This run uses the ASAP7 PDK with modified .lib files. The gates' delay, capacitance and power values were changed, so the results differ from those of the original ASAP7. The other PDK files (.lef, .gds, wire RC) are unchanged.

## src/rtl/sync_fifo_param.sv

```systemverilog
// Parametrised single-clock FIFO with occupancy count, programmable almost flags,
// overflow/underflow pulses, synchronous flush and optional first-word-fall-through read.
module sync_fifo_param #(
  parameter int DATA_W    = 8,
  parameter int DEPTH     = 16,
  parameter int AF_THRESH = 14,
  parameter int AE_THRESH = 2,
  parameter int FWFT      = 0
) (
  input  logic                     clk,
  input  logic                     rst_n,
  input  logic                     flush,
  input  logic                     w_en,
  input  logic                     r_en,
  input  logic [DATA_W-1:0]        data_in,
  output logic [DATA_W-1:0]        data_out,
  output logic                     full,
  output logic                     empty,
  output logic                     almost_full,
  output logic                     almost_empty,
  output logic [$clog2(DEPTH):0]   count,
  output logic                     overflow,
  output logic                     underflow
);

  localparam int AW = $clog2(DEPTH);
  localparam int CW = AW + 1;
  localparam logic [CW-1:0] FULL_CNT = CW'(DEPTH);
  localparam logic [CW-1:0] AF_CNT   = CW'(AF_THRESH);
  localparam logic [CW-1:0] AE_CNT   = CW'(AE_THRESH);

  logic [DATA_W-1:0] mem_q [DEPTH];
  logic [AW-1:0]     wr_ptr_q, wr_ptr_d;
  logic [AW-1:0]     rd_ptr_q, rd_ptr_d;
  logic [CW-1:0]     count_q, count_d;
  logic              ovf_q, unf_q;
  logic              wr_ok, rd_ok;

  // Full FIFO still accepts a write when a read frees a slot in the same cycle.
  assign wr_ok = w_en & (~full | r_en);
  assign rd_ok = r_en & ~empty;

  assign full         = (count_q == FULL_CNT);
  assign empty        = (count_q == '0);
  assign almost_full  = (count_q >= AF_CNT);
  assign almost_empty = (count_q <= AE_CNT);
  assign count        = count_q;
  assign overflow     = ovf_q;
  assign underflow    = unf_q;

  always_comb begin
    wr_ptr_d = wr_ptr_q;
    rd_ptr_d = rd_ptr_q;
    count_d  = count_q;
    if (wr_ok) wr_ptr_d = wr_ptr_q + AW'(1);
    if (rd_ok) rd_ptr_d = rd_ptr_q + AW'(1);
    case ({wr_ok, rd_ok})
      2'b10:   count_d = count_q + CW'(1);
      2'b01:   count_d = count_q - CW'(1);
      default: count_d = count_q;
    endcase
  end

  always_ff @(posedge clk or negedge rst_n) begin
    if (!rst_n) begin
      wr_ptr_q <= '0;
      rd_ptr_q <= '0;
      count_q  <= '0;
      ovf_q    <= 1'b0;
      unf_q    <= 1'b0;
    end else if (flush) begin
      wr_ptr_q <= '0;
      rd_ptr_q <= '0;
      count_q  <= '0;
      ovf_q    <= 1'b0;
      unf_q    <= 1'b0;
    end else begin
      wr_ptr_q <= wr_ptr_d;
      rd_ptr_q <= rd_ptr_d;
      count_q  <= count_d;
      ovf_q    <= w_en & ~wr_ok;
      unf_q    <= r_en & ~rd_ok;
    end
  end

  // Storage is not reset, but a write is never committed while reset is held.
  always_ff @(posedge clk) begin
    if (rst_n && !flush && wr_ok) mem_q[wr_ptr_q] <= data_in;
  end

  generate
    if (FWFT != 0) begin : g_fwft
      assign data_out = empty ? '0 : mem_q[rd_ptr_q];
    end else begin : g_reg
      logic [DATA_W-1:0] dout_q;
      always_ff @(posedge clk or negedge rst_n) begin
        if (!rst_n)      dout_q <= '0;
        else if (flush)  dout_q <= '0;
        else if (rd_ok)  dout_q <= mem_q[rd_ptr_q];
      end
      assign data_out = dout_q;
    end
  endgenerate

endmodule
```

## config.mk

```make
export PLATFORM = asap7
export DESIGN_NAME = sync_fifo_param
export DESIGN_NICKNAME = d
export VERILOG_FILES = /design/src/rtl/sync_fifo_param.sv
export SDC_FILE = /design/constraint.sdc
export NUM_CORES = 1
export LEC_CHECK = 0
export ABC_CLOCK_PERIOD_IN_PS = 424
export BC_NLDM_LIB_FILES = /design/modified/asap7sc7p5t_AO_RVT_FF_nldm_211120.lib /design/modified/asap7sc7p5t_INVBUF_RVT_FF_nldm_220122.lib /design/modified/asap7sc7p5t_OA_RVT_FF_nldm_211120.lib /design/modified/asap7sc7p5t_SIMPLE_RVT_FF_nldm_211120.lib /design/modified/asap7sc7p5t_SEQ_RVT_FF_nldm_220123.lib
export BUFFER_PORTS_ARGS = -buffer_cell BUFx3_ASAP7_75t_R
export CAP_MARGIN = 10
export CORE_MARGIN = 3
export CORE_UTILIZATION = 40
export CORNER = BC
export DETAILED_ROUTE_END_ITERATION = 8
export MAX_ROUTING_LAYER = M5
export SLEW_MARGIN = 20
export SYNTH_ARGS = -nofsm -noshare
export SYNTH_HDL_FRONTEND = slang
export SYNTH_SLANG_ARGS = --single-unit
```

## constraint.sdc

```tcl
# times in ps, capacitances in fF
create_clock -name clk -period 424 [get_ports clk]
set_input_delay 42.4 -clock clk [delete_from_list [all_inputs] [get_ports clk]]
set_output_delay 42.4 -clock clk [all_outputs]
set_load 1 [all_outputs]
```

## asap7_excerpts/config.mk

```make
# Excerpt of asap7/config.mk
# The design's config.mk overrides what is set with ?=.
export DONT_USE_CELLS          = *x1p*_ASAP7* *xp*_ASAP7*
export DONT_USE_CELLS          += SDF* ICG*
export MIN_ROUTING_LAYER       ?= M2
export MIN_CLK_ROUTING_LAYER   ?= M4
export MAX_ROUTING_LAYER       ?= M7
```

## asap7_excerpts/tech.lef

```lef
# Excerpt of asap7/lef/asap7_tech_1x_201209.lef
LAYER M2
  TYPE ROUTING ;
  DIRECTION HORIZONTAL ;
  WIDTH 0.018 ;
  PITCH 0.045 0.036 ;
END M2
LAYER M3
  TYPE ROUTING ;
  DIRECTION VERTICAL ;
  PITCH 0.036 ;
  WIDTH 0.018 ;
END M3
LAYER M4
  TYPE ROUTING ;
  DIRECTION HORIZONTAL ;
  PITCH 0.048 ;
  WIDTH 0.024 ;
END M4
LAYER M5
  TYPE ROUTING ;
  DIRECTION VERTICAL ;
  PITCH 0.048 ;
  WIDTH 0.024 ;
END M5
LAYER M6
  TYPE ROUTING ;
  DIRECTION HORIZONTAL ;
  PITCH 0.064 ;
  WIDTH 0.032 ;
END M6
LAYER M7
  TYPE ROUTING ;
  DIRECTION VERTICAL ;
  PITCH 0.064 ;
  WIDTH 0.032 ;
  TYPE ROUTING ;
  DIRECTION VERTICAL ;
END M7
# Excerpt of asap7/lef/asap7sc7p5t_28_R_1x_220121a.lef
SITE asap7sc7p5t
  CLASS CORE ;
  SIZE 0.054 BY 0.270 ;
END asap7sc7p5t
```

## asap7_excerpts/setRC.tcl

```tcl
# Excerpt of asap7/setRC.tcl
# Resistance in kohm and capacitance in fF, per um of wire. Final timing uses extracted values instead.
set_layer_rc -layer M2 -resistance 4.62311E-02 -capacitance 1.84542E-01
set_layer_rc -layer M3 -resistance 3.63251E-02 -capacitance 1.53955E-01
set_layer_rc -layer M4 -resistance 2.03083E-02 -capacitance 1.89434E-01
set_layer_rc -layer M5 -resistance 1.93005E-02 -capacitance 1.71593E-01
set_layer_rc -layer M6 -resistance 1.18619E-02 -capacitance 1.76146E-01
set_layer_rc -layer M7 -resistance 1.25311E-02 -capacitance 1.47030E-01
set_wire_rc -signal -resistance 3.23151E-02 -capacitance 1.73323E-01
set_wire_rc -clock -resistance 5.13971E-02 -capacitance 1.44549E-01
```

## asap7_excerpts/modified/cells.lib

```liberty
/* Modified .lib (not the original ASAP7 values) */
/* An excerpt, not the whole library; the values are the modified ones that the flow read. It holds,
   for a selection of cell families, the type with the most instances after synthesis of the first
   run. Some cells of the worst setup path after synthesis of the first run are included. Some of
   that path's arcs have their delay table, with only the index points near the path's slews and
   loads. Where several tables fit an arc's edges, the slowest sets its delay; tables that set no
   delay on this path are left out. Further tables are examples, with their first few index points
   only. Units and nominal conditions, the same in each file, are given once. Other cells,
   attributes and tables are omitted. */
/* /design/modified/asap7sc7p5t_AO_RVT_FF_nldm_211120.lib (modified) */
library (asap7sc7p5t_AO_RVT_FF_nldm_211120) {
  delay_model : table_lookup;
  capacitive_load_unit (1,ff);
  leakage_power_unit : "1pW";
  time_unit : "1ps";
  voltage_unit : "1V";
  nom_voltage : 0.77;
  lu_table_template (delay_template_7x7_x1) {
    variable_1 : input_net_transition;
    variable_2 : total_output_net_capacitance;
  }
  power_lut_template (power_template_7x7_x1) {
    variable_1 : input_transition_time;
    variable_2 : total_output_net_capacitance;
  }
  cell (AO21x1_ASAP7_75t_R) {
    area : 0.08748;
    leakage_power () {
      value : 101.699;
    }
    pin (Y) {
      direction : output;
      function : "(A1 * A2) + (B)";
      max_capacitance : 46.08;
      internal_power () {
        related_pin : "B";
        when : "(!A1 * !A2)";
        rise_power (power_template_7x7_x1) {
          index_1 ("5, 10");
          index_2 ("0.72, 1.44, 2.88");
          values ( \
            "0.0921766, 0.096513, 0.100274", \
            "0.0877507, 0.091319, 0.0952114" \
          );
        }
      }
    }
    pin (A1) {
      direction : input;
      capacitance : 0.632408;
      rise_capacitance : 0.632408;
      fall_capacitance : 0.623829;
    }
    pin (A2) {
      direction : input;
      capacitance : 0.646856;
      rise_capacitance : 0.646856;
      fall_capacitance : 0.646681;
    }
    pin (B) {
      direction : input;
      capacitance : 0.647152;
      rise_capacitance : 0.639354;
      fall_capacitance : 0.647152;
    }
  }
  cell (AO32x1_ASAP7_75t_R) {
    area : 0.11664;
    pin (Y) {
      direction : output;
      function : "(A1 * A2 * A3) + (B1 * B2)";
      max_capacitance : 46.08;
      timing () {
        related_pin : "B1";
        timing_sense : positive_unate;
        timing_type : combinational;
        when : "(A1 * A2 * !A3 * B2)";
        cell_rise (delay_template_7x7_x1) {
          index_1 ("5, 10");
          index_2 ("0.72, 1.44");
          values ( \
            "14.308, 16.671", \
            "15.5747, 17.9329" \
          );
        }
      }
    }
    pin (A1) {
      direction : input;
      capacitance : 0.567052;
      rise_capacitance : 0.562054;
      fall_capacitance : 0.567052;
    }
    pin (A2) {
      direction : input;
      capacitance : 0.479132;
      rise_capacitance : 0.479132;
      fall_capacitance : 0.475716;
    }
    pin (A3) {
      direction : input;
      capacitance : 0.527797;
      rise_capacitance : 0.527797;
      fall_capacitance : 0.524109;
    }
    pin (B1) {
      direction : input;
      capacitance : 0.495627;
      rise_capacitance : 0.494862;
      fall_capacitance : 0.495627;
    }
    pin (B2) {
      direction : input;
      capacitance : 0.451951;
      rise_capacitance : 0.451951;
      fall_capacitance : 0.446714;
    }
  }
}
/* /design/modified/asap7sc7p5t_INVBUF_RVT_FF_nldm_220122.lib (modified) */
library (asap7sc7p5t_INVBUF_RVT_FF_nldm_211120) {
  lu_table_template (delay_template_7x7_x1) {
    variable_1 : input_net_transition;
    variable_2 : total_output_net_capacitance;
  }
  cell (BUFx2_ASAP7_75t_R) {
    area : 0.0729;
    leakage_power () {
      value : 104.374;
    }
    pin (Y) {
      direction : output;
      function : "A";
      max_capacitance : 92.16;
    }
    pin (A) {
      direction : input;
      capacitance : 0.444322;
      rise_capacitance : 0.444322;
      fall_capacitance : 0.444064;
    }
  }
  cell (BUFx6f_ASAP7_75t_R) {
    area : 0.1458;
    pin (Y) {
      direction : output;
      function : "A";
      max_capacitance : 184.32;
      timing () {
        related_pin : "A";
        timing_sense : positive_unate;
        timing_type : combinational;
        cell_rise (delay_template_7x7_x1) {
          index_1 ("10, 20");
          index_2 ("2.88, 5.76");
          values ( \
            "16.0716, 18.2011", \
            "19.2659, 21.4201" \
          );
        }
      }
    }
    pin (A) {
      direction : input;
      capacitance : 1.02653;
      rise_capacitance : 1.02653;
      fall_capacitance : 1.02381;
    }
  }
  cell (INVx1_ASAP7_75t_R) {
    area : 0.04374;
    leakage_power () {
      value : 43.0534;
    }
    pin (Y) {
      direction : output;
      function : "!A";
      max_capacitance : 46.08;
    }
    pin (A) {
      direction : input;
      capacitance : 0.512787;
      rise_capacitance : 0.512759;
      fall_capacitance : 0.512787;
    }
  }
  cell (INVx5_ASAP7_75t_R) {
    area : 0.10206;
    pin (Y) {
      direction : output;
      function : "!A";
      max_capacitance : 184.32;
      timing () {
        related_pin : "A";
        timing_sense : negative_unate;
        timing_type : combinational;
        cell_rise (delay_template_7x7_x1) {
          index_1 ("20, 40, 80");
          index_2 ("2.88, 5.76");
          values ( \
            "8.61743, 11.5168", \
            "11.4054, 15.2274", \
            "15.3511, 20.3943" \
          );
        }
      }
    }
    pin (A) {
      direction : input;
      capacitance : 2.42131;
      rise_capacitance : 2.42131;
      fall_capacitance : 2.4166;
    }
  }
}
/* /design/modified/asap7sc7p5t_OA_RVT_FF_nldm_211120.lib (modified) */
library (asap7sc7p5t_OA_RVT_FF_nldm_211120) {
  lu_table_template (delay_template_7x7_x1) {
    variable_1 : input_net_transition;
    variable_2 : total_output_net_capacitance;
  }
  cell (OA211x2_ASAP7_75t_R) {
    area : 0.11664;
    leakage_power () {
      value : 128.548;
    }
    pin (Y) {
      direction : output;
      function : "(A1 * B * C) + (A2 * B * C)";
      max_capacitance : 92.16;
      timing () {
        related_pin : "A1";
        timing_sense : positive_unate;
        timing_type : combinational;
        cell_rise (delay_template_7x7_x1) {
          index_1 ("10, 20");
          index_2 ("1.44, 2.88, 5.76");
          values ( \
            "23.8955, 27.1026, 32.6077", \
            "27.0389, 30.3239, 35.8082" \
          );
        }
      }
    }
    pin (A1) {
      direction : input;
      capacitance : 0.541166;
      rise_capacitance : 0.536639;
      fall_capacitance : 0.541166;
    }
    pin (A2) {
      direction : input;
      capacitance : 0.570419;
      rise_capacitance : 0.570067;
      fall_capacitance : 0.570419;
    }
    pin (B) {
      direction : input;
      capacitance : 0.437017;
      rise_capacitance : 0.437017;
      fall_capacitance : 0.430291;
    }
    pin (C) {
      direction : input;
      capacitance : 0.447261;
      rise_capacitance : 0.447261;
      fall_capacitance : 0.439142;
    }
  }
}
/* /design/modified/asap7sc7p5t_SIMPLE_RVT_FF_nldm_211120.lib (modified) */
library (asap7sc7p5t_SIMPLE_RVT_FF_nldm_250407) {
  lu_table_template (delay_template_7x7) {
    variable_1 : input_net_transition;
    variable_2 : total_output_net_capacitance;
  }
  power_lut_template (power_template_7x7) {
    variable_1 : input_transition_time;
    variable_2 : total_output_net_capacitance;
  }
  cell (AND2x2_ASAP7_75t_R) {
    area : 0.08748;
    cell_leakage_power : 124.29;
    leakage_power () {
      value : 124.29;
    }
    pin (Y) {
      direction : output;
      function : "(A * B)";
      max_capacitance : 92.16;
    }
    pin (A) {
      direction : input;
      capacitance : 0.497664;
      rise_capacitance : 0.497664;
      fall_capacitance : 0.487728;
    }
    pin (B) {
      direction : input;
      capacitance : 0.50777;
      rise_capacitance : 0.507002;
      fall_capacitance : 0.50777;
    }
  }
  cell (AND4x2_ASAP7_75t_R) {
    area : 0.11664;
    pin (Y) {
      direction : output;
      function : "(A * B * C * D)";
      max_capacitance : 92.16;
      timing () {
        related_pin : "C";
        timing_sense : positive_unate;
        timing_type : combinational;
        cell_rise (delay_template_7x7) {
          index_1 ("5, 10, 20");
          index_2 ("1.44, 2.88");
          values ( \
            "24.1629, 27.2055", \
            "24.8899, 27.9326", \
            "26.2374, 29.2775" \
          );
        }
      }
    }
    pin (A) {
      direction : input;
      capacitance : 0.578026;
      rise_capacitance : 0.577076;
      fall_capacitance : 0.578026;
    }
    pin (B) {
      direction : input;
      capacitance : 0.540005;
      rise_capacitance : 0.540005;
      fall_capacitance : 0.53039;
    }
    pin (C) {
      direction : input;
      capacitance : 0.538003;
      rise_capacitance : 0.538003;
      fall_capacitance : 0.528077;
    }
    pin (D) {
      direction : input;
      capacitance : 0.553606;
      rise_capacitance : 0.553606;
      fall_capacitance : 0.542846;
    }
  }
  cell (FAx1_ASAP7_75t_R) {
    area : 0.20412;
    cell_leakage_power : 277.771;
    leakage_power () {
      value : 277.771;
    }
    pin (CON) {
      direction : output;
      function : "(!A * !B) + (!A * !CI) + (!B * !CI)";
      max_capacitance : 46.08;
      timing () {
        related_pin : "CI";
        timing_sense : negative_unate;
        timing_type : combinational;
        when : "(!A * B)";
        cell_rise (delay_template_7x7) {
          index_1 ("5, 10, 20, 40");
          index_2 ("0.72, 1.44, 2.88");
          values ( \
            "9.56711, 12.3235, 17.699", \
            "10.5791, 13.3533, 18.7675", \
            "12.7671, 15.5289, 20.9487", \
            "16.3567, 19.715, 25.4571" \
          );
        }
      }
    }
    pin (SN) {
      direction : output;
      function : "(A * B * !CI) + (A * !B * CI) + (!A * B * CI) + (!A * !B * !CI)";
      max_capacitance : 46.08;
    }
    pin (A) {
      direction : input;
      capacitance : 1.57333;
      rise_capacitance : 1.57333;
      fall_capacitance : 1.57188;
    }
    pin (B) {
      direction : input;
      capacitance : 1.72632;
      rise_capacitance : 1.72381;
      fall_capacitance : 1.72632;
    }
    pin (CI) {
      direction : input;
      capacitance : 1.27149;
      rise_capacitance : 1.26976;
      fall_capacitance : 1.27149;
    }
  }
  cell (NAND2x1_ASAP7_75t_R) {
    area : 0.08748;
    cell_leakage_power : 69.3717;
    leakage_power () {
      value : 69.3717;
    }
    pin (Y) {
      direction : output;
      function : "(!A) + (!B)";
      max_capacitance : 46.08;
      timing () {
        related_pin : "B";
        timing_sense : negative_unate;
        timing_type : combinational;
        cell_rise (delay_template_7x7) {
          index_1 ("5, 10, 20, 40");
          index_2 ("0.72, 1.44, 2.88");
          values ( \
            "8.16079, 10.8888, 16.0831", \
            "10.2231, 12.9905, 18.1962", \
            "13.1605, 16.8204, 22.6169", \
            "17.4619, 22.2569, 29.8666" \
          );
        }
      }
    }
    pin (A) {
      direction : input;
      capacitance : 0.787655;
      rise_capacitance : 0.787655;
      fall_capacitance : 0.763076;
    }
    pin (B) {
      direction : input;
      capacitance : 0.788801;
      rise_capacitance : 0.787626;
      fall_capacitance : 0.788801;
    }
  }
  cell (NOR2x1_ASAP7_75t_R) {
    area : 0.08748;
    cell_leakage_power : 55.0475;
    leakage_power () {
      value : 55.0475;
    }
    pin (Y) {
      direction : output;
      function : "(!A * !B)";
      max_capacitance : 46.08;
      timing () {
        related_pin : "B";
        timing_sense : negative_unate;
        timing_type : combinational;
        cell_fall (delay_template_7x7) {
          index_1 ("10, 20");
          index_2 ("1.44, 2.88, 5.76");
          values ( \
            "8.34653, 11.5729, 17.8295", \
            "10.5124, 14.3615, 20.7104" \
          );
        }
      }
      internal_power () {
        related_pin : "B";
        rise_power (power_template_7x7) {
          index_1 ("5, 10, 20");
          index_2 ("0.72, 1.44");
          values ( \
            "0.635227, 0.649907", \
            "0.618905, 0.631079", \
            "0.616021, 0.622198" \
          );
        }
      }
    }
    pin (A) {
      direction : input;
      capacitance : 1.05676;
      rise_capacitance : 1.02117;
      fall_capacitance : 1.05676;
    }
    pin (B) {
      direction : input;
      capacitance : 1.07106;
      rise_capacitance : 1.07106;
      fall_capacitance : 1.06916;
    }
  }
  cell (OR3x1_ASAP7_75t_R) {
    area : 0.08748;
    cell_leakage_power : 96.1048;
    leakage_power () {
      value : 96.1048;
    }
    pin (Y) {
      direction : output;
      function : "(A) + (B) + (C)";
      max_capacitance : 46.08;
      timing () {
        related_pin : "A";
        timing_sense : positive_unate;
        timing_type : combinational;
        cell_rise (delay_template_7x7) {
          index_1 ("5, 10");
          index_2 ("0.72, 1.44");
          values ( \
            "12.6816, 15.3239", \
            "14.4681, 17.1138" \
          );
        }
      }
    }
    pin (A) {
      direction : input;
      capacitance : 0.53603;
      rise_capacitance : 0.53603;
      fall_capacitance : 0.535023;
    }
    pin (B) {
      direction : input;
      capacitance : 0.502813;
      rise_capacitance : 0.493197;
      fall_capacitance : 0.502813;
    }
    pin (C) {
      direction : input;
      capacitance : 0.52994;
      rise_capacitance : 0.519194;
      fall_capacitance : 0.52994;
    }
  }
  cell (TIEHIx1_ASAP7_75t_R) {
    area : 0.04374;
    cell_leakage_power : 0.934034;
    leakage_power () {
      value : 0.934034;
    }
    pin (H) {
      direction : output;
      function : "1";
    }
  }
  cell (XNOR2x2_ASAP7_75t_R) {
    area : 0.16038;
    cell_leakage_power : 240.809;
    leakage_power () {
      value : 240.809;
    }
    pin (Y) {
      direction : output;
      function : "(A * B) + (!A * !B)";
      max_capacitance : 92.16;
      timing () {
        related_pin : "A";
        timing_sense : non_unate;
        timing_type : combinational;
        cell_rise (delay_template_7x7) {
          index_1 ("5, 10");
          index_2 ("1.44, 2.88, 5.76");
          values ( \
            "14.9294, 16.5619, 19.4929", \
            "15.7613, 17.3977, 20.3257" \
          );
        }
      }
    }
    pin (A) {
      direction : input;
      capacitance : 0.952371;
      rise_capacitance : 0.94673;
      fall_capacitance : 0.952371;
    }
    pin (B) {
      direction : input;
      capacitance : 0.892619;
      rise_capacitance : 0.892619;
      fall_capacitance : 0.808031;
    }
  }
}
/* /design/modified/asap7sc7p5t_SEQ_RVT_FF_nldm_220123.lib (modified) */
library (asap7sc7p5t_SEQ_RVT_FF_nldm_220123) {
  lu_table_template (delay_template_7x7) {
    variable_1 : input_net_transition;
    variable_2 : total_output_net_capacitance;
  }
  power_lut_template (passive_power_template_7x1) {
    variable_1 : input_transition_time;
  }
  cell (DFFASRHQNx1_ASAP7_75t_R) {
    area : 0.37908;
    pin (QN) {
      direction : output;
      function : "IQN";
      max_capacitance : 46.08;
      timing () {
        related_pin : "CLK";
        timing_sense : non_unate;
        timing_type : rising_edge;
        cell_rise (delay_template_7x7) {
          index_1 ("5, 10");
          index_2 ("0.72, 1.44");
          values ( \
            "45.441, 49.7852", \
            "47.3046, 51.6612" \
          );
        }
      }
    }
    pin (CLK) {
      direction : input;
      capacitance : 0.483026;
      rise_capacitance : 0.483026;
      fall_capacitance : 0.48284;
    }
    pin (D) {
      direction : input;
      capacitance : 0.598492;
      rise_capacitance : 0.598492;
      fall_capacitance : 0.595691;
    }
    pin (RESETN) {
      direction : input;
      capacitance : 0.770793;
      rise_capacitance : 0.770793;
      fall_capacitance : 0.768291;
    }
    pin (SETN) {
      direction : input;
      capacitance : 1.11788;
      rise_capacitance : 1.11563;
      fall_capacitance : 1.11788;
    }
    ff (IQN,IQNN) {
      clear : "!SETN";
      clocked_on : "CLK";
      next_state : "!D";
      preset : "!RESETN";
    }
  }
  cell (DFFHQNx1_ASAP7_75t_R) {
    area : 0.2916;
    leakage_power () {
      value : 162.754;
    }
    pin (QN) {
      direction : output;
      function : "IQN";
      max_capacitance : 46.08;
    }
    pin (CLK) {
      direction : input;
      capacitance : 0.50113;
      rise_capacitance : 0.496751;
      fall_capacitance : 0.50113;
      internal_power () {
        when : "(!D * !QN)";
        fall_power (passive_power_template_7x1) {
          index_1 ("5, 10, 20");
          values ( \
            "0.963518, 0.955741, 0.948819" \
          );
        }
      }
    }
    pin (D) {
      direction : input;
      capacitance : 0.596496;
      rise_capacitance : 0.596496;
      fall_capacitance : 0.594486;
    }
    ff (IQN,IQNN) {
      clocked_on : "CLK";
      next_state : "!D";
    }
  }
}
```

The following results are with the modified .lib, not the original.
After elaboration in Yosys (flattened, before gate mapping)
Memory sizes are Yosys's and may differ from the RTL's.
Cells that the tools add are included.

storage, ports and cells
  register bits = 23
  bits in writable memories = 128
  input port bits = 13
  output and inout bits = 19
  logic and storage cells = 44
  memories = 1

cells by class
  $add $sub $neg = 4
  order comparisons = 2
  equal/unequal tests = 3
  mux-type cells = 12
  bitwise logic cells = 9
  reduce and logical (&&, ||, !) cells = 7

memory list
  name   words  width  rd ports  clocked after memory_dff  wr ports  RTL line  RTL
  mem_q  16     8      1         0                         1         32        logic [DATA_W-1:0] mem_q [DEPTH];

operators with widths
  cell                   number
  $mux W4                4
  $mux W8                2
  $pmux W5 S2            1
  $add A4 B1 Y4 const B  2
  $add A5 B1 Y5 const B  1
  $eq A5 B5 Y1 const B   1
  $ge A5 B4 Y1 const B   1
  $le A5 B2 Y1 const B   1
  $logic_not A5 Y1       1
  $mux W5                1
  $sub A5 B1 Y5 const B  1
  $and A1 B1 Y1          4
  $mux W1                4
  $not A1 Y1             4
  $reduce_bool A2 Y1     2
  $reduce_bool A3 Y1     1
  $eq A2 B1 Y1 const B   1
  $eq A2 B2 Y1 const B   1
  $logic_and A1 B1 Y1    2
  $logic_not A1 Y1       1
  $or A1 B1 Y1           1

Longest topological paths before layout
Gate-level depths: netlist of the first run.

  depth in word-level cells = 7
  depth in mapped cells = 14
  depth with buffers taken out = 12

Least setup slack after synthesis of the first run
No wires, ideal clock.

  path type = register to register
  from = register count_q[2], in the netlist count[2]
  to = register count_q[3], in the netlist count[3]
  setup time = 18.2 ps
  arrival time = 261.6 ps
  required time = 405.8 ps
  setup slack = 144.2 ps
  cell stages (with the launch flop) = 15
  path buffers = 2
  clock period less this slack = 279.8 ps
  path through = DFFASRHQNx1 -> BUFx6f -> AND4x2 -> BUFx12f -> NAND2x2 -> INVx5 -> NOR2x1 -> AND2x2 -> FAx1 -> INVx1 -> FAx1 -> INVx1 -> NAND2x1 -> OA211x2 -> AO32x1

between the ends
  elaborated cells between the ends (all ways) = 14
  classes of those cells = add/sub (2); eq/ne (3); mux (2); bitwise (5); reduce/logical (2)

RTL lines
  element                                              RTL line  RTL
  from (decl)                                          35        logic [CW-1:0] count_q, count_d;
  from (signal assigned)                               80        count_q <= count_d;
  $logic_not A5 Y1 (*)                                 44        assign empty = (count_q == '0);
  net empty                                            18        output logic empty,
  $not A1 Y1 (*)                                       41        assign rd_ok = r_en & ~empty;
  $and A1 B1 Y1 (*)                                    41
  $eq A2 B1 Y1 / $eq A2 B2 Y1 (equally long branches)  57        case ({wr_ok, rd_ok})
  $pmux W5 S2                                          57
  $mux W5                                              71        end else if (flush) begin

The timed path passes the listed nets; every way through them passes the cells marked *.
A chain may end at the register's enable or synchronous reset.

Worst setup path after layout of the first run
  from = register count_q[2], in the netlist count[2]
  to = register count_q[3], in the netlist count[3]

between the ends
  longest elaborated chain between the ends = 7
  elaborated cells between the ends (all ways) = 14
  classes of those cells = add/sub (2); eq/ne (3); mux (2); bitwise (5); reduce/logical (2)

RTL lines
  element                                              RTL line  RTL
  $eq A5 B5 Y1                                         43        assign full = (count_q == FULL_CNT);
  $not A1 Y1                                           40        assign wr_ok = w_en & (~full | r_en);
  $or A1 B1 Y1                                         40
  $and A1 B1 Y1                                        40
  $eq A2 B1 Y1 / $eq A2 B2 Y1 (equally long branches)  57
  $pmux W5 S2                                          57
  $mux W5                                              71

Several ways; a longest one is shown, not always the timed one.

Use of the excerpt's cells after synthesis of the first run
cells by type
  cell type                      number  area of all instances (µm²)
  AO21x1                         135     11.810
  DFFHQNx1                       128     37.325
  NOR2x1                         128     11.197
  NAND2x1                        89      7.786
  INVx1                          77      3.368
  OA211x2                        49      5.715
  BUFx2                          48      3.499
  DFFASRHQNx1                    23      8.719
  OR3x1                          20      1.750
  AND2x2                         12      1.050
  XNOR2x2                        4       0.642
  FAx1                           2       0.408
  BUFx6f                         1       0.146
  AND4x2                         1       0.117
  AO32x1                         1       0.117
  INVx5                          1       0.102
  TIEHIx1                        1       0.044
  types not in the excerpt (22)  106     13.020
  all cells                      826     106.813

Cell delays on the worst setup path before layout of the first run
No wires, ideal clock.

start of the path
  path type = register to register
  clock arrival at the launching flip-flop = 0.0 ps

arcs
  cell type    timing arc  edge in and out  input slew (ps)  fanout  output load (fF)  arc delay (ps)  output arrival (ps)
  DFFASRHQNx1  CLK->QN     rise->rise       0.0              1       1.03              45.4            45.4
  BUFx6f       A->Y        rise->rise       19.1             7       4.14              19.9            65.4
  AND4x2       C->Y        rise->rise       9.9              1       2.00              26.1            91.4
  BUFx12f      A->Y        rise->rise       13.2             9       8.09              18.7            110.1
  NAND2x2      B->Y        rise->fall       10.7             5       4.76              13.6            123.7
  INVx5        A->Y        fall->rise       20.4             4       3.11              8.9             132.6
  NOR2x1       B->Y        rise->fall       10.3             3       1.96              9.6             142.2
  AND2x2       B->Y        fall->fall       14.7             3       3.81              19.1            161.3
  FAx1         CI->CON     fall->rise       12.4             3       1.53              14.2            175.4
  INVx1        A->Y        rise->fall       24.6             1       1.27              11.2            186.7
  FAx1         CI->CON     fall->rise       13.5             2       1.46              14.2            200.9
  INVx1        A->Y        rise->fall       23.3             2       1.29              11.1            212.0
  NAND2x1      B->Y        fall->rise       13.4             1       0.54              10.4            222.5
  OA211x2      A1->Y       rise->rise       18.3             1       0.49              24.4            246.8
  AO32x1       B1->Y       rise->rise       8.6              1       0.60              14.8            261.6

at the end point
  arrival time = 261.6 ps
  required time = 405.8 ps
  setup slack = 144.2 ps

The following results are with the modified .lib, not the original.
==> flow_metrics.tcl, run 1 <==
set metrics [dict create \
    status "finished, final reports clean" \
    dieWidth_um 22.3 \
    ys_types 39 \
    reg2reg_to "count[3]" \
    synth_ff_type "DFFHQNx1" \
    avgSynthCellArea_sq_um 0.129 \
    numCtsBuffers 17 \
    drt_wl_total_um 2110 \
    drc_errors 0 \
    pin_count 32 \
    wl_per_cell_um 2.16 \
    power_leakage_nw 83.4 \
    first_iter_violations 171 \
    max_freq_mhz 3370 \
    placed_area_sq_um 109 \
    vias_per_cell 6.99 \
    vdd_ir_drop_max_mv 4.39 \
    num_rows 59 \
    finalPower_mw 1.84 \
    clock_sinks 151 \
    cp_max_fo 9 \
    drt-pass1-iter-count 4 \
    coreArea_sq_um 260 \
    ctsHtreeMaxLevel 4 \
    start_util_pct 41.1 \
    synth_common_cells "135 x AO21x1, 128 x DFFHQNx1, 128 x NOR2x1" \
    ant_nets 0 \
    area_growth_pct 9.23 \
    required_ps 482 \
    finalInstanceArea_sq_um 117 \
    yosys_register_bits 151 \
    use_m3_pct 9.11 \
    syn_area_sq_um 107 \
    power.density_nw_per_um2 15800 \
    hold_slack_ps 4.24 \
    cp-end-kind "register" \
    finalClockSkew_ps 6.74 \
    tightest_slew_ps 176 \
    numPortBuffers 31 \
    setup_viol 0 \
    netlist_instances 826 \
    cp-start-kind "register" \
    diodes 0 \
    cts_tree "done" \
    clock_path_buffers 2 \
    crit_end "count[3]" \
    grt_pass1_vias 5949 \
    timing.rr.start "count[2]" \
    relSlewSlack_pct 45.0 \
    routabilityCongestion 0.607 \
    synthArstFlopShare_pct 15.2 \
    yosysWarnings 1 \
    period_share_pct 70.0 \
    grt-ovfl-total 0 \
    rsz0062_at_grt "false" \
    use_m2_pct 12.8 \
    finalWorstSetupSlack_ps 127 \
    hold_viol_final 0 \
    stdcell_count 978 \
    setup_tns_ps 0 \
    synth_top_area_cell "DFFHQNx1" \
    place_inst 931 \
    clk_latency_ps 75 \
    cts.repair.resized 0 \
    clk_pin_slew_ps 16 \
    dp_hpwl_um 1420 \
    use_m4_pct 1.41 \
    hold_path_class "primary input to register" \
    worst-r2r-setup-slack_ps 127 \
    track_usage_pct 6.56 \
    grt_pass1_wl_um 3260 \
    fin_crit_ps 297 \
    cts_root_buf "BUFx4" \
    netlist.area_leader.share_pct 34.9 \
    yosysMostFrequentCell "AO21x1" \
    worstPathArrival_ps 355 \
    crit_path_start "count[2]" \
    rr_worst_depth 12 \
    synthTopCellsByArea "DFFHQNx1 35%, AO21x1 11%, NOR2x1 10%" \
    drv_cap 0 \
    postLayoutCoreUtil_pct 44.9 \
    drive_gt1_share_pct 22.8 \
    criticalPathCategory "register to register" \
    vias 6835 \
    nNetsFinal 862 \
    die-area_sq_um 499 \
    grt_max_degree 66 \
    die_y_um 22.3 \
    fillers 1356 \
    ys_seq_area_share_pct 43.1 \
    dp_slack_ps 131 \
    slew_violations 0 \
    grt.busiest_layer "M2" \
]
layout make-up:
class | instances | area (sq um) | share of cell area [%]
multi-input cells | 524 | 51.4 | 44.0
flip-flops and latches | 151 | 46.0 | 39.5
repair buffers | 51 | 4.30 | 3.69
inverters | 79 | 3.53 | 3.02
clock buffers | 18 | 3.51 | 3.01
clock inverters | 14 | 3.47 | 2.97
well taps | 118 | 3.44 | 2.95
tie cells | 23 | 1.01 | 0.862
sequential cells by signal, summed over array words and instances, names as in the netlist:
register,flops
count,5
data_out,8
mem_q,128
overflow,1
rd_ptr_q,4
underflow,1
wr_ptr_q,4
cell usage in the layout, fill, tap and decap left out, drive strengths merged:
master     instances
XNOR2              4
XOR2               1
AOI21              4
AND4               9
OAI21              2
BUF               69
OR4                4
TIEHI             23
NOR3               1
DFFASRHQN         23
NOR2             128
AO32               1
OA211             49
AND3              12
AO21             135
AOI211             2
FA                 2
AND2              12
OR3               21
OR2                4
DFFHQN           128
OAI22              1
AO33              12
OA21              17
NAND2             91
AO221              4
INV               84
AND5               8
CKINVDC            9
logic make-up after synthesis:
family                   count (synthesis)  share of synthesized area (%)
flip-flops                             151                           43.1
XOR/XNOR                                 5                          0.751
other                                    1                         0.0410
buffers and inverters                  150                           8.76
AO/OA/AOI/OAI                          227                           21.4
adder cells (fa/ha/maj)                  2                          0.382
AND/OR/NAND/NOR                        290                           25.5
report_power, final:
group / internal (mW) / switching (mW) / leakage, nW / total [mW]
sequential: 0.865 / 0.0614 / 20.8 / 0.926
combinational: 0.244 / 0.236 / 56.7 / 0.480
clock: 0.207 / 0.232 / 5.90 / 0.439
total: 1.32 / 0.530 / 83.4 / 1.84
worst min-delay path by stage:
stage	cells after the start	start	endpoint	slack (ps)
finish	3	r_en	underflow	4
global placement	1	rst_n	overflow	52
CTS	3	r_en	underflow	2
floorplan	0	rst_n	count[0]	22
detailed placement	1	rst_n	overflow	52
global route	3	r_en	underflow	1
worst max-delay path: stages (launching register included):
cell,delay (ps)
DFFASRHQNx1,68
AND4x2,42
NAND2x2,21
INVx5,10
NOR2x1,11
AND2x2,20
FAx1,16
INVx1,12
FAx1,15
INVx1,12
NAND2x1,11
OA211x2,25
AO32x1,16
timing repair:
action | 4_1_cts | 5_1_grt
setup buffers | 0 | 0
hold endpoints to repair | 147 | 0
hold buffers | 15 | 0
metal layers:
metal	vias to the layer above	part of all wire, %	wire length [um]
M7	-	0	0
M2	3784	47	991
M3	244	45	943
M4	44	6.3	133
M6	0	0	0
M1	2763	-	-
M5	0	2.1	44
Power figures use the tool's default switching activity.
==> inputs of run 2 (changes only) <==
ABC_CLOCK_PERIOD_IN_PS = 240   (was 424)
clock period = 240 ps   (was 424 ps; I/O delays follow)
The following results are with the modified .lib, not the original.
==> flow_metrics.tcl, run 2 (synthesized netlist as in run 1, its figures left out) <==
set metrics [dict create \
    status "finished, final reports clean" \
    cp-start-kind "register" \
    track_usage_pct 6.80 \
    numPortBuffers 31 \
    die_y_um 22.3 \
    power.density_nw_per_um2 27600 \
    top_register "mem_q" \
    cts_tree "done" \
    clk_latency_ps 73 \
    setup_viol 0 \
    hold_path_class "primary input to async pin" \
    slew_violations 0 \
    required_ps 295 \
    vias 7130 \
    numCtsBuffers 17 \
    vdd_ir_drop_max_mv 8.32 \
    hold_viol_final 0 \
    layout_commonest_cell "AO21x1" \
    max_freq_mhz 4180 \
    first_iter_violations 197 \
    tightest_slew_ps 109 \
    num_rows 59 \
    cts_root_buf "BUFx4" \
    routabilityCongestion 0.592 \
    wl_per_cell_um 2.11 \
    pin_count 32 \
    cp-end-kind "register" \
    finalClockSkew_ps 4.82 \
    cp_max_fo 2 \
    relSlewSlack_pct 66.0 \
    largest_reg_flops 128 \
    rsz0062_at_grt "true" \
    grt_pass1_vias 6070 \
    nNetsFinal 922 \
    period_share_pct 99.7 \
    area_growth_pct 14.4 \
    clock_sinks 151 \
    clock_path_buffers 2 \
    placed_area_sq_um 112 \
    crit_path_start "count[0]" \
    worstPathArrival_ps 294 \
    fillers 1380 \
    start_util_pct 41.1 \
    grt_pass1_wl_um 3370 \
    die-area_sq_um 499 \
    drc_errors 0 \
    grt_max_degree 52 \
    power_leakage_nw 91.6 \
    drive_gt1_share_pct 27.9 \
    coreArea_sq_um 260 \
    drv_cap 0 \
    worst-r2r-setup-slack_ps 0.8 \
    dieWidth_um 22.3 \
    ant_nets 0 \
    clk_pin_slew_ps 15 \
    drt-pass1-iter-count 4 \
    drt_wl_total_um 2190 \
    diodes 0 \
    finalPower_mw 3.37 \
    dp_hpwl_um 1490 \
    grt-ovfl-total 0 \
    layout_common_cells "135 x AO21x1, 128 x DFFHQNx1, 127 x NOR2x1" \
    finalInstanceArea_sq_um 122 \
    hold_slack_ps 2.64 \
    criticalPathCategory "register to register" \
    ctsHtreeMaxLevel 4 \
    vias_per_cell 6.87 \
    timing.rr.start "count[0]" \
    fin_crit_ps 239 \
]
[run 2: cell types whose count changed in the layout (fill, tap and decap cells not counted), sizes merged]
cell	before	now
BUF	69	130
CKINVDC	9	7
INV	84	85
[run 2: routing by layer]
| layer | global-route usage (%) | routed length, um |
|---|---|---|
| M4 | 1.15 | 141 |
| M3 | 9.67 | 1010 |
| M2 | 13.4 | 1010 |
| M5 | 1.16 | 37 |
| M7 | - | 0 |
| M6 | - | 0 |
[run 2: timing repair]
| item | 4_1_cts | 5_1_grt |
|---|---|---|
| cloned | 0 | 0 |
| setup endpoints to repair | 3 | 6 |
| hold buffers | 33 | 1 |
| setup buffers | 0 | 5 |
| endpoints found under the hold margin | 162 | 1 |
| pin swaps | 5 | 4 |
| gates resized for setup | 1 | 1 |
[run 2: final cells by class]
type                            instances  area [sq um]  area share, %
Tie cell                               23          1.01          0.823
Clock inverter                         13          2.76           2.25
Tap cell                              118          3.44           2.81
Sequential cell                       151          46.0           37.7
Multi-Input combinational cell        524          51.5           42.1
Timing Repair Buffer                  111          9.91           8.11
Clock buffer                           19          4.07           3.33
Inverter                               79          3.53           2.89
[run 2: stage by stage]
stage               instances  worst slack [ps]  setup TNS [ps]  utilization, %
detailed placement        967              1.01               0            43.3
floorplan                 848             -37.6           -64.2               -
CTS                      1032            0.0726               0            46.8
global route             1038             -5.18           -15.0            47.1
finish                   1038             0.818               0            47.1
global placement          967              3.16               0            43.3
[run 2: power breakdown]
| part | switching, mW | internal (mW) |
|---|---|---|
| clock | 0.391 | 0.405 |
| combinational | 0.458 | 0.500 |
| sequential | 0.0880 | 1.53 |
[run 2: critical path: stages (launching register included)]
cell and delay, ps:
DFFASRHQNx1 52, AND4x2 29, NAND2x2 12, INVx5 9
NOR2x2 7, AND2x4 13, FAx1 12, BUFx3 20
AND5x1 24, AO21x1 15, AND3x1 17, AO21x1 11
[run 2: final timing paths]
check	endpoint	depth (start not counted)
max	count[4]	11
min	wr_ptr_q[1]	4
max reg2reg	count[4]	11
min reg2reg	mem_q[9][5]	2
max in group asynchronous	data_out[5]	4
min in group clk	count[4]	6
==> inputs of run 3 (changes only) <==
CELL_PAD_IN_SITES_DETAIL_PLACEMENT = 0   (was default)
CELL_PAD_IN_SITES_GLOBAL_PLACEMENT = 1   (was default)
PLACE_DENSITY_LB_ADDON = 0.1   (was default)
The following results are with the modified .lib, not the original.
==> flow_metrics.tcl, run 3 (synthesized netlist as in run 1, its figures left out) <==
set metrics [dict create \
    dp_hpwl_um 1620 \
    crit_family "simple AND/OR/NAND/NOR gates" \
    ant_nets 0 \
    place_inst 966 \
    relSlewSlack_pct 74.7 \
    die_y_um 22.3 \
    finalInstanceArea_sq_um 122 \
    power_leakage_nw 90.9 \
    first_iter_violations 209 \
    drt_wl_total_um 2370 \
    required_ps 297 \
    clock_path_buffers 2 \
    setup_viol 2 \
    fillers 1386 \
    drc_errors 0 \
    placed_area_sq_um 112 \
    hold_viol_final 0 \
    grt_pass1_vias 6490 \
    coreArea_sq_um 260 \
    crit_path_start "count[2]" \
    stdcell_count 1041 \
    tightest_slew_ps 80.9 \
    drv_cap 0 \
    hold_path_class "primary input to register" \
    finalWorstSetupSlack_ps -4.47 \
    grt_pass1_wl_um 3590 \
    postLayoutCoreUtil_pct 47.0 \
    cts_tree "done" \
    power.density_nw_per_um2 27600 \
    finalClockSkew_ps 5.26 \
    layout_common_cells "135 x AO21x1, 128 x DFFHQNx1, 126 x NOR2x1" \
    period_share_pct 102 \
    vias 7237 \
    grt_max_degree 36 \
    finalPower_mw 3.36 \
    violations "negative setup slack" \
    max_freq_mhz 4090 \
    cp-start-kind "register" \
    clk_pin_slew_ps 16 \
    hold_slack_ps 5.49 \
    hp-start "r_en" \
    start_util_pct 41.1 \
    worstPathArrival_ps 301 \
    numPortBuffers 31 \
    die-area_sq_um 499 \
    slew_violations 0 \
    drive_gt1_share_pct 28.2 \
    top_register "mem_q" \
    path_cells "AND4x2, NAND2x2, INVx5, NOR2x2, AND2x4, FAx1, INVx1, FAx1, INVx1, NAND2x1, OA211x2, AO32x1" \
    diodes 0 \
    layout_commonest_cell "AO21x1" \
    area_growth_pct 14.2 \
    pin_count 32 \
    cts_root_buf "BUFx4" \
    rsz0062_at_grt "true" \
    routabilityCongestion 0.579 \
    num_rows 59 \
    cp-end-kind "register" \
    vdd_ir_drop_max_mv 12.6 \
    largest_reg_flops 128 \
    timing.rr.start "count[2]" \
    ctsHtreeMaxLevel 4 \
    dieWidth_um 22.3 \
    clk_latency_ps 75 \
    grt-ovfl-total 0 \
    clock_sinks 151 \
    numCtsBuffers 17 \
    criticalPathCategory "register to register" \
    track_usage_pct 7.32 \
    cp_slowest_cell "DFFASRHQNx1" \
    nNetsFinal 925 \
    cp_max_fo 2 \
    wl_per_cell_um 2.28 \
    vias_per_cell 6.95 \
    status "finished, violations left" \
    drt-pass1-iter-count 4 \
    critical_path.max_stage_delay_ps 54 \
    fin_crit_ps 244 \
    crit_buf_inv 3 \
]
run 3: final timing paths:
check	endpoint	slack, ps	depth (start not counted)
max reg2reg	count[3]	-4	12
min	count[4]	5	6
min in group asynchronous	wr_ptr_q[0]	7	5
max	count[3]	-4	12
min reg2reg	data_out[1]	52	2
max in group asynchronous	data_out[1]	169	6
run 3: worst register-to-register path: stages (launching register included):
cell	delay, ps
DFFASRHQNx1	54
AND4x2	28
NAND2x2	12
INVx5	9
NOR2x2	7
AND2x4	14
FAx1	13
INVx1	11
FAx1	16
INVx1	12
NAND2x1	12
OA211x2	25
AO32x1	15
run 3: what timing repair did:
item | 4_1_cts | 5_1_grt
pin swaps | 5 | 1
hold buffers | 37 | 1
setup buffers | 1 | 4
resized for setup | 1 | 2
setup endpoints to repair | 4 | 8
endpoints found under the hold margin | 162 | 1
run 3: power by group:
group / switching, mW / total [mW] / internal (mW)
sequential: 0.0918 / 1.62 / 1.53
combinational: 0.461 / 0.960 / 0.499
clock: 0.397 / 0.783 / 0.386
total: 0.950 / 3.36 / 2.41
run 3: through the flow:
stage,TNS [ps],worst slack [ps]
floorplan,-64.2,-37.6
global placement,0,2.88
detailed placement,-1.75,-1.34
CTS,-5.23,-2.51
global route,-42.8,-13.6
finish,-6.96,-4.47
run 3: metal layers:
layer	track usage, %	part of all wire, %	vias up	wire, um
M2	13.9	46	4045	1080
M4	1.34	6.0	35	142
M1	-	-	2888	-
M7	-	0	-	0
M6	-	0	0	0
M3	10.9	47	269	1110
M5	1.13	1.3	0	30
run 3: cell type report:
cell class              count  area, sq um  share of cell area [%]
clock buffers              19         3.89                    3.19
clock inverters            13         2.54                    2.08
inverters                  79         3.53                    2.89
multi-input cells         524         51.5                    42.2
flip-flops and latches    151         46.0                    37.7
well taps                 118         3.44                    2.82
tie cells                  23         1.01                   0.825
repair buffers            114         10.0                    8.20
